$ cat src/rtl/encoder_round_scheduler.sv
// encoder_round_scheduler: sequences the step sub-controllers round by round over ping-pong state banks, with a per-step watchdog.
module encoder_round_scheduler #(
  parameter int NUM_ROUNDS = 24,
  parameter int NUM_STEPS  = 5,
  parameter int TIMEOUT    = 4096
) (
  input  logic                 clk,
  input  logic                 rst,
  input  logic                 start,
  input  logic [NUM_STEPS-1:0] step_ready,
  output logic [NUM_STEPS-1:0] step_start,
  output logic                 mem_sel,
  output logic [4:0]           round_idx,
  output logic [2:0]           step_idx,
  output logic                 busy,
  output logic                 ready,
  output logic                 err
);
  localparam int WW = $clog2(TIMEOUT);
  typedef enum logic [2:0] {IDLE, ARM, ISSUE, WAIT, SWAP, DONE, ERR} state_t;
  state_t state;
  logic [WW-1:0] wd;
  logic last_step, last_round;
  always_comb begin
    last_step = step_idx == 3'(NUM_STEPS - 1);
    last_round = round_idx == 5'(NUM_ROUNDS - 1);
  end
  // Outputs are registered alongside the state so each one is valid for exactly the state it belongs to.
  always_ff @(posedge clk or posedge rst) begin
    if (rst) begin
      state <= IDLE;
      step_start <= '0;
      mem_sel <= 1'b0;
      round_idx <= '0;
      step_idx <= '0;
      busy <= 1'b0;
      ready <= 1'b0;
      err <= 1'b0;
      wd <= '0;
    end else begin
      step_start <= '0;
      ready <= 1'b0;
      case (state)
        IDLE, ERR: if (start) begin
          state <= ARM;
          busy <= 1'b1;
          err <= 1'b0;
        end
        ARM: if (!start) begin
          state <= ISSUE;
          round_idx <= '0;
          step_idx <= '0;
          mem_sel <= 1'b0;
          step_start <= NUM_STEPS'(1);
        end
        ISSUE: begin
          wd <= '0;
          state <= WAIT;
        end
        WAIT: if (step_ready[step_idx]) state <= SWAP;
          else if (wd == WW'(TIMEOUT - 1)) begin
            state <= ERR;
            err <= 1'b1;
            busy <= 1'b0;
          end else wd <= wd + 1'b1;
        SWAP: begin
          mem_sel <= ~mem_sel;
          if (last_step && last_round) begin
            state <= DONE;
            ready <= 1'b1;
            busy <= 1'b0;
          end else begin
            state <= ISSUE;
            step_idx <= last_step ? 3'd0 : step_idx + 3'd1;
            round_idx <= last_step ? round_idx + 5'd1 : round_idx;
            step_start <= last_step ? NUM_STEPS'(1) : NUM_STEPS'(1) << (step_idx + 3'd1);
          end
        end
        DONE: state <= IDLE;
        default: state <= IDLE;
      endcase
    end
  end
endmodule

$ cat config.mk
export PLATFORM = asap7
export DESIGN_NAME = encoder_round_scheduler
export DESIGN_NICKNAME = d
export VERILOG_FILES = /design/src/rtl/encoder_round_scheduler.sv
export SDC_FILE = /design/constraint.sdc
export NUM_CORES = 1
export LEC_CHECK = 0
export BUFFER_PORTS_ARGS = -buffer_cell BUFx4_ASAP7_75t_R
export CAP_MARGIN = 30
export CORE_MARGIN = 1
export CORE_UTILIZATION = 59
export CORNER = TC
export DETAILED_ROUTE_END_ITERATION = 10
export GPL_TIMING_DRIVEN = 0
export PLACE_DENSITY = 0.88
export SYNTH_ARGS = -nofsm -noshare
export SYNTH_HDL_FRONTEND = slang
export SYNTH_SLANG_ARGS = --single-unit
$ cat constraint.sdc
# times in ps, capacitances in fF
create_clock -name clk -period 451 [get_ports clk]
set_clock_uncertainty 10 [all_clocks]
set_input_delay 90.2 -clock clk [delete_from_list [all_inputs] [get_ports clk]]
set_output_delay 90.2 -clock clk [all_outputs]
set_load 0.5 [all_outputs]
==> summary.md, run 1 <==
| Metric | Value |
|---|---|
| Post-DRT Antenna Nets | 0 |
| Sw Share | 0.4370 |
| Die height | 9.031 µm |
| Post-Route WL | 552 µm |
| Finished Layout Cells | 327 |
| Share of the synthesized area in the top cell type | 0.4158 |
| Critical Path End Type | register |
| Final hold vios | 0 |
| Startpoint type of the worst setup path | register |
| Io pins | 25 |
| Total Neg Setup Slack | 0 ps |
| Via Count | 2251 |
| Chip width | 9.031 µm |
| Final period util | 0.7773 |
| Critical-path top delay cell | DFFASRHQNx1 |
| First-pass GRT wire length | 901 µm |
| Iter 0 DRT Violations | 40 |
| RSZ-0062 raised after global routing | no |
| Fmax | 2853 MHz |
| Diode count | 0 |
| Unique masters post-synth | 37 |
| Clock Pin Slew Worst Setup and Hold Paths | 29 ps |
| Clock Tree Buf Depth | 2 |
| Routed vias/inst | 6.884 |
| Post-Syn Area | 29.18 µm² |
| Ys Warns | 1 |
| Combinational share of power | 0.570 |
| CP peak stage delay | 83 ps |
| Area of the multi-input gates | 14.46 µm² |
| DRT Pass-1 Iters | 4 |
| Max VDD drop | 3.091 mV |
| Crit Path Class | register to register |
| Gr usage total | 0.08913 |
| Row count | 25 |
| Critical-path cell list | OR5x2, OR4x2, NOR3x2, BUFx12f, NOR2x2, AO21x1, AOI21x1 |
| Switching power | 0.1717 mW |
| Starting Density | 0.6205 |
| Max-slew headroom | 0.1870 |
| Clk sinks | 32 |
| Sequential share of power | 0.295 |
| Lkg Pwr | 26.12 nW |
| Power Internal | 0.2212 mW |
| Root Driver | BUFx2 |
| Placed Instances | 320 |
| Post-synthesis sequential area ratio | 0.4158 |
| Setup-failing EPs final | 0 |
| DRC viols | 0 |
| Syn Inst Count | 215 |
| CP max FO | 10 |
| Port Buf Inserts | 24 |
| Max-cap violation count | 0 |
| Worst min path class | register to register |
| Worst skew pair latency | 51 ps |
| Final Critical Period | 350.5 ps |
| Largest net degree at the start of global routing | 33 |
| Cell accounting for the most synthesized area | DFFASRHQNx1 |
| GP Congestion | 0.5229 |
| Vias in the first global route | 2074 |
| WP data required | 473 ps |
| Fin nets | 285 |
| FF+latch area | 12.13 µm² |
| Final HPWL DP | 413.3 µm |
| Critical R2R Launch | wd[1] |
| Num CTS Buffers | 5 |
| Drt wl/cell | 1.688 µm |
| Ranking of synthesized cells by area | DFFASRHQNx1, INVx1, AND4x1, AND3x1, OR3x1 |
| Arrival time at the worst endpoint | 373 ps |
| Fillers | 250 |
| Worst-margin pin slew | 260.2 ps |
| CTS tree | built |
| Resize count post-CTS | 0 |
| Congestion Overflow GR | 0 |
| Die area | 81.56 µm² |
| CP Launch Point | wd[1] |
| Syn_area_per_cell | 0.1357 µm² |
| Core area | 47.02 µm² |
| Dominant synthesized flop cell | DFFASRHQNx1 |
| Max Slew Vio Count | 0 |
| Area grow syn2layout | 20.49% |
| # hold bufs at CTS | 0 |
| Htree depth | 2 |
| Hold_sp | busy |
| Ys async rst share | 1.000 |
| Yosys reg bits | 32 |
| Outcome | complete, no violations |
| Setup bufs post-CTS | 0 |
| Power Dens Cells | 11180 nW/µm² |
| Clock group share of total power | 0.134 |
| Share of layout cells above drive strength 1 | 0.2816 |
-- cell usage after synthesis, drive strengths merged, types with 2 or more instances --
| cell type | count |
|---|---|
| INV | 34 |
| DFFASRHQN | 32 |
| AND3 | 14 |
| AND4 | 13 |
| OR3 | 13 |
| AO21 | 12 |
| BUF | 11 |
| NOR2 | 10 |
| NAND2 | 8 |
| OR2 | 8 |
| OR4 | 8 |
| AND2 | 7 |
| OAI21 | 6 |
| OA211 | 5 |
| OA21 | 5 |
| OR5 | 5 |
| AOI21 | 4 |
| NOR3 | 4 |
| AND5 | 3 |
| AO221 | 3 |
| OA31 | 2 |
| XNOR2 | 2 |
-- logic make-up (layout without fill, tap and decap cells) --
kind of cell,after synthesis,count (layout),synth area share
AND/OR/NAND/NOR,93,93,0.3153
XOR/XNOR,3,3,0.01699
flip-flops,32,32,0.4158
AO/OA/AOI/OAI,41,41,0.1634
other,1,32,0.001499
buffers and inverters,45,76,0.08696
-- routing by layer --
metal  part of all wire  up-vias  GRT usage  wire, µm
M1                    -      842          -         -
M2                 0.32     1210     0.1816       179
M3                 0.52      175     0.1930       287
M4                 0.12       24    0.02552        64
M5                0.036        0    0.03272        20
M6                    0        0          0         0
M7                    0        -          0         0
-- layout by cell type (no fill, tap or decap), types with 4 or more instances in the layout --
cell,netlist,layout
INVx1,33,33
DFFASRHQNx1,32,32
TIEHIx1,1,32
BUFx4,0,24
AND4x1,13,13
AND3x1,13,13
OR3x1,13,13
BUFx2,7,12
AO21x1,12,12
NOR2x1,9,9
NAND2x1,8,8
OR2x2,8,8
AND2x2,7,7
OR4x1,7,7
OAI21x1,6,6
OA211x2,5,5
OA21x2,5,5
OR5x1,4,4
AOI21x1,4,4
-- flip-flops by register name (all words and copies together), names as in the netlist --
name	cells
step_start	5
ready	1
state	3
wd	12
round_idx	5
err	1
step_idx	3
busy	1
mem_sel	1
-- area by class of cell --
| class | instances | area share |
|---|---|---|
| multi-input cells | 137 | 0.4114 |
| flip-flops and latches | 32 | 0.3451 |
| repair buffers | 24 | 0.06968 |
| inverters | 34 | 0.04272 |
| well taps | 50 | 0.04148 |
| tie cells | 32 | 0.03982 |
| plain buffers | 11 | 0.02945 |
| clock buffers | 7 | 0.02032 |
-- path summary, 6_finish.rpt --
kind | endpoint | slack [ps] | cells past startpoint
max in group asynchronous | busy | 287 | 2
max | state[2] | 100 | 7
min | busy | 46 | 1
max reg2reg | state[2] | 100 | 7
min in group asynchronous | step_start[4] | 98 | 2
min reg2reg | busy | 46 | 1
-- critical path: cells and delay by family (launching register included) --
kind | cells | cell delay [ps]
and+or+nand+nor | 4 | 164
DFF | 1 | 83
AOI/OAI and AO/OA | 2 | 46
buffers and inverters | 1 | 25
-- stage by stage --
stage / utilization / setup WS (ps) / hold slack [ps] / area, µm² / power, mW
detailed placement: 0.7324 / 105.3 / 47.43 / 34.44 / 0.3397
global placement: 0.7324 / 107.4 / 46.32 / 34.44 / 0.3363
finish: 0.7476 / 100.5 / 46.32 / 35.15 / 0.3930
global route: 0.7476 / 93.11 / 48.54 / 35.15 / 0.4059
floorplan: - / 126.5 / 44.88 / 30.53 / 0.2986
CTS: 0.7476 / 102.9 / 46.27 / 35.15 / 0.3921
-- power groups by stage --
stage,registers [mW],logic [mW],clock network [mW]
4_1_cts,0.116,0.222,0.0539
3_3_place_gp,0.117,0.220,0
5_1_grt,0.117,0.233,0.0558
3_5_place_dp,0.118,0.221,0
6_report,0.116,0.224,0.0527
2_1_floorplan,0.115,0.184,0
Note: power is estimated with default switching activity, not from simulation.
==> run 2: changes to the inputs <==
- clock period: 451 -> 330 ps (I/O delays scaled with it)
==> summary.md, run 2 (synthesized netlist as in run 1, its figures left out) <==
| Metric | Value |
|---|---|
| Routed length on M4 | 69 µm |
| Worst skew pair latency | 52 ps |
| M3 Wirelength | 304 µm |
| Arrival time at the worst endpoint | 352 ps |
| Drt wl/cell | 1.709 µm |
| Post-route setup slack | 0.3371 ps |
| Hold_sp | start |
| Starting Density | 0.6205 |
| Share of layout cells above drive strength 1 | 0.3276 |
| Final period util | 0.9990 |
| Lkg Pwr | 28.23 nW |
| Htree depth | 2 |
| DRC viols | 0 |
| Area grow syn2layout | 24.59% |
| Congestion Overflow GR | 0 |
| Die area | 81.56 µm² |
| WP data required | 352 ps |
| Hold Path End | err |
| Critical-path cell list | OR5x2, OR4x2, NOR3x2, BUFx12f, NOR2x2, AO21x2, AOI21x1 |
| Gr usage total | 0.09161 |
| Max-cap violation count | 0 |
| Chip width | 9.031 µm |
| Max-slew headroom | 0.1935 |
| Final HPWL DP | 413.3 µm |
| Critical-path top delay cell | DFFASRHQNx1 |
| R2R depth | 7 |
| Worst min path class | input pin to register |
| RSZ-0062 raised after global routing | yes |
| Iter 0 DRT Violations | 55 |
| Crit Path Class | register to register |
| Num CTS Buffers | 5 |
| Place WS | -15.69 ps |
| Largest net degree at the start of global routing | 33 |
| First-pass GRT wire length | 927 µm |
| CTS tree | built |
| Largest Register | wd |
| Io pins | 25 |
| Total power | 0.5613 mW |
| Clock Tree Buf Depth | 2 |
| Routed vias/inst | 6.888 |
| Critical Path End Type | register |
| # hold bufs at CTS | 0 |
| Core area | 47.02 µm² |
| FF-to-FF End | state[2] |
| WHS Path Cells | 3 |
| GP Congestion | 0.5229 |
| Biggest regs | wd: 12 flops, round_idx: 5 flops, step_start: 5 flops |
| Max Slew Vio Count | 0 |
| Max VDD drop | 4.362 mV |
| Root Driver | BUFx2 |
| Worst R2R Setup Slack | 0.3 ps |
| Most frequent cells in the layout | DFFASRHQNx1, TIEHIx1, INVx1 |
| Power Dens Cells | 15440 nW/µm² |
| Outcome | complete, no violations |
| Number of flip-flops in the largest register | 12 |
| Fin nets | 298 |
| Worst-margin pin slew | 258.1 ps |
| M2 wire length | 184 µm |
| Critical R2R Launch | wd[2] |
| Setup-failing EPs final | 0 |
| Port Buf Inserts | 24 |
| Fmax | 3033 MHz |
| Diode count | 0 |
| Post-Route WL | 581 µm |
| Startpoint type of the worst setup path | register |
| CP peak stage delay | 69 ps |
| Final hold vios | 0 |
| Final Critical Period | 329.7 ps |
| Clock Pin Slew Worst Setup and Hold Paths | 31 ps |
| Die height | 9.031 µm |
| Via Count | 2342 |
| DRT Pass-1 Iters | 4 |
| Vias in the first global route | 2111 |
| Hold slack final | 44.88 ps |
| Clk sinks | 32 |
| Post-DRT Antenna Nets | 0 |
| Row count | 25 |
| CP max FO | 7 |
[run 2: timing repair]
action                     in CTS  in global routing
setup endpoints to repair      12                  7
gates resized for setup         1                  3
setup buffers                   6                  7
cloned                          0                  0
pin swaps                       0                  4
[run 2: area by class of cell]
| cell class | instances | area [µm²] |
|---|---|---|
| plain buffers | 11 | 1.035 |
| clock buffers | 7 | 0.7144 |
| fillers | 250 | 10.67 |
| inverters | 34 | 1.531 |
| multi-input cells | 137 | 14.49 |
| flip-flops and latches | 32 | 12.13 |
| well taps | 50 | 1.458 |
| tie cells | 32 | 1.400 |
| repair buffers | 37 | 3.587 |
[run 2: metal layers]
metal / global-route usage / vias to the layer above / share of wire
M1: - / 868 / -
M2: 0.1848 / 1251 / 0.32
M3: 0.2010 / 194 / 0.52
M4: 0.02552 / 29 / 0.12
M5: 0.03272 / 0 / 0.038
M6: 0 / 0 / 0
M7: 0 / - / 0
[run 2: worst max-delay path by stage]
stage	startpoint	to	slack, ps	cells after the start
2_1_floorplan	wd[3]	state[2]	6	7
3_3_place_gp	wd[1]	state[2]	-12	7
3_5_place_dp	wd[1]	state[2]	-16	7
4_1_cts	wd[4]	state[2]	-2	7
5_1_grt	wd[2]	state[2]	-5	7
6_report	wd[2]	state[2]	0.3	7
[run 2: where the power goes]
| part | internal [mW] | total (mW) | leakage, nW | switching [mW] |
|---|---|---|---|---|
| registers | 0.127 | 0.149 | 4.87 | 0.0225 |
| clock network | 0.0356 | 0.0727 | 0.819 | 0.0372 |
| logic | 0.157 | 0.339 | 22.5 | 0.183 |
| total | 0.319 | 0.561 | 28.2 | 0.242 |
[run 2: critical path, delay by kind of cell, from the launching register on]
family | cells | cell delay (ps)
compound gates | 2 | 45
buf+inv | 1 | 24
flops | 1 | 69
simple gates | 4 | 160
[run 2: stage by stage]
stage | area, µm² | TNS, ps | instances | util
3_3_place_gp | 34.44 | -44.64 | 320 | 0.7324
2_1_floorplan | 30.53 | 0 | 246 | -
4_1_cts | 35.69 | -1.621 | 333 | 0.7591
5_1_grt | 36.35 | -12.50 | 340 | 0.7730
6_report | 36.35 | 0 | 340 | 0.7730
3_5_place_dp | 34.44 | -71.30 | 320 | 0.7324
==> run 3: changes to the inputs <==
==> constraint.sdc (replaced) <==
# times in ps, capacitances in fF
create_clock -name clk -period 330 [get_ports clk]
set_clock_uncertainty 10 [all_clocks]
set_input_delay 0 -clock clk [delete_from_list [all_inputs] [get_ports clk]]
set_output_delay 0 -clock clk [all_outputs]
set_load 0.5 [all_outputs]
==> summary.md, run 3 (synthesized netlist as in run 1, its figures left out) <==
| Metric | Value |
|---|---|
| Critical-path top delay cell | DFFASRHQNx1 |
| Die height | 9.031 µm |
| Fin nets | 301 |
| Lkg Pwr | 28.44 nW |
| Routed vias/inst | 6.910 |
| Buf+Inv Stages, Crit Path | 1 |
| Post-DRT Antenna Nets | 0 |
| FF+latch area | 12.13 µm² |
| Place WS | -15.69 ps |
| Max Slew Vio Count | 0 |
| CP peak stage delay | 68 ps |
| Final HPWL DP | 413.3 µm |
| Drt wl/cell | 1.706 µm |
| Fillers | 250 |
| Core area | 47.02 µm² |
| Io pins | 25 |
| Root Driver | BUFx2 |
| FF-to-FF End | state[2] |
| Power Internal | 0.3195 mW |
| CTS tree | built |
| Share of layout cells above drive strength 1 | 0.3345 |
| Port Buf Inserts | 24 |
| Final Critical Period | 329.1 ps |
| Worst-margin pin slew | 260.0 ps |
| Crit Path Class | register to register |
| GP Congestion | 0.5229 |
| Setup-failing EPs final | 0 |
| RSZ-0062 raised after global routing | yes |
| Post-Route WL | 585 µm |
| Total Neg Setup Slack | 0 ps |
| Sw Share | 0.4322 |
| M2 wire length | 186 µm |
| Startpoint type of the worst setup path | register |
| Htree depth | 2 |
| Diode count | 0 |
| First-pass GRT wire length | 927 µm |
| Clk sinks | 32 |
| Clock Tree Buf Depth | 2 |
| R2R depth | 7 |
| Sequential share of power | 0.265 |
| Combinational share of power | 0.606 |
| Iter 0 DRT Violations | 55 |
| Most frequent cells in the layout | DFFASRHQNx1, TIEHIx1, INVx1 |
| Largest net degree at the start of global routing | 33 |
| DRC viols | 0 |
| Critical-path cell list | OR5x2, OR4x2, NOR3x2, BUFx12f, NOR2x2, AO21x2, AOI21x1 |
| Vias in the first global route | 2115 |
| Fmax | 3039 MHz |
| Gr usage total | 0.09170 |
| Via Count | 2370 |
| Row count | 25 |
| Final period util | 0.9973 |
| Biggest regs | wd: 12 flops, round_idx: 5 flops, step_start: 5 flops |
| Worst R2R Setup Slack | 0.9 ps |
| Critical R2R Launch | wd[2] |
| Critical Path End Type | register |
| Area of the multi-input gates | 14.49 µm² |
| Worst skew pair latency | 52 ps |
| Largest Register | wd |
| Max-slew headroom | 0.1874 |
| Power Dens Cells | 15390 nW/µm² |
| Routed length on M4 | 70 µm |
| Largest delay contributor family on the critical path | simple AND/OR/NAND/NOR gates |
| Outcome | complete, no violations |
| Post-route setup slack | 0.8978 ps |
| Congestion Overflow GR | 0 |
| Starting Density | 0.6205 |
| Num CTS Buffers | 5 |
| Worst min path class | input pin to asynchronous set/reset pin |
| CP max FO | 7 |
| Clock group share of total power | 0.129 |
| Chip width | 9.031 µm |
| Number of flip-flops in the largest register | 12 |
| WP data required | 352 ps |
| Die area | 81.56 µm² |
| Switching power | 0.2433 mW |
| Max VDD drop | 4.414 mV |
| Arrival time at the worst endpoint | 351 ps |
| M3 Wirelength | 308 µm |
| Final hold vios | 0 |
| DRT Pass-1 Iters | 2 |
| Area grow syn2layout | 25.34% |
| Clock Pin Slew Worst Setup and Hold Paths | 29 ps |
| Max-cap violation count | 0 |
[run 3: cell types whose count changed in the layout (fill, tap and decap cells not counted)]
cell,delta
BUFx2,+3
[run 3: power by group through the flow]
stage | clock network (mW) | logic (mW) | registers, mW
5_1_grt | 0.0763 | 0.352 | 0.150
6_report | 0.0727 | 0.341 | 0.149
3_5_place_dp | 0 | 0.303 | 0.162
4_1_cts | 0.0736 | 0.329 | 0.149
3_3_place_gp | 0 | 0.300 | 0.159
2_1_floorplan | 0 | 0.251 | 0.157
[run 3: timing repair]
action	4_1_cts	5_1_grt
setup buffers	6	7
pin swaps	0	4
hold buffers	2	1
setup endpoints to repair	12	7
resized for setup	1	3
endpoints found under the hold margin	4	1
[run 3: layout make-up]
class | instances | area share
Multi-Input combinational cell | 137 | 0.3963
Sequential cell | 32 | 0.3317
Timing Repair Buffer | 40 | 0.1041
Inverter | 34 | 0.04187
Tap cell | 50 | 0.03987
Tie cell | 32 | 0.03828
Buffer | 11 | 0.02831
Clock buffer | 7 | 0.01954
[run 3: worst max path at each step]
stage / slack (ps) / start / to / cells past startpoint
2_1_floorplan: 6 / wd[3] / state[2] / 7
3_3_place_gp: -12 / wd[1] / state[2] / 7
3_5_place_dp: -16 / wd[1] / state[2] / 7
4_1_cts: -2 / wd[4] / state[2] / 7
5_1_grt: -5 / wd[2] / state[2] / 7
6_report: 0.9 / wd[2] / state[2] / 7
[run 3: per-stage QoR]
stage                     std cells  power, mW  area [µm²]    util  hold slack [ps]
after global placement          320     0.4596       34.44  0.7324            36.19
final                           343     0.5628       36.57  0.7777            8.464
after global routing            343     0.5789       36.57  0.7777            10.93
after CTS                       335     0.5510       35.84  0.7622            2.856
after detailed placement        320     0.4642       34.44  0.7324            36.28
after floorplan                 246     0.4080       30.53       -           -1.567
[run 3: metal layers]
layer,GRT usage,part of all wire,vias up
M1,-,-,874
M4,0.02552,0.12,25
M7,0,0,-
M5,0.03272,0.032,0
M6,0,0,0
M2,0.1848,0.32,1267
M3,0.2014,0.53,204
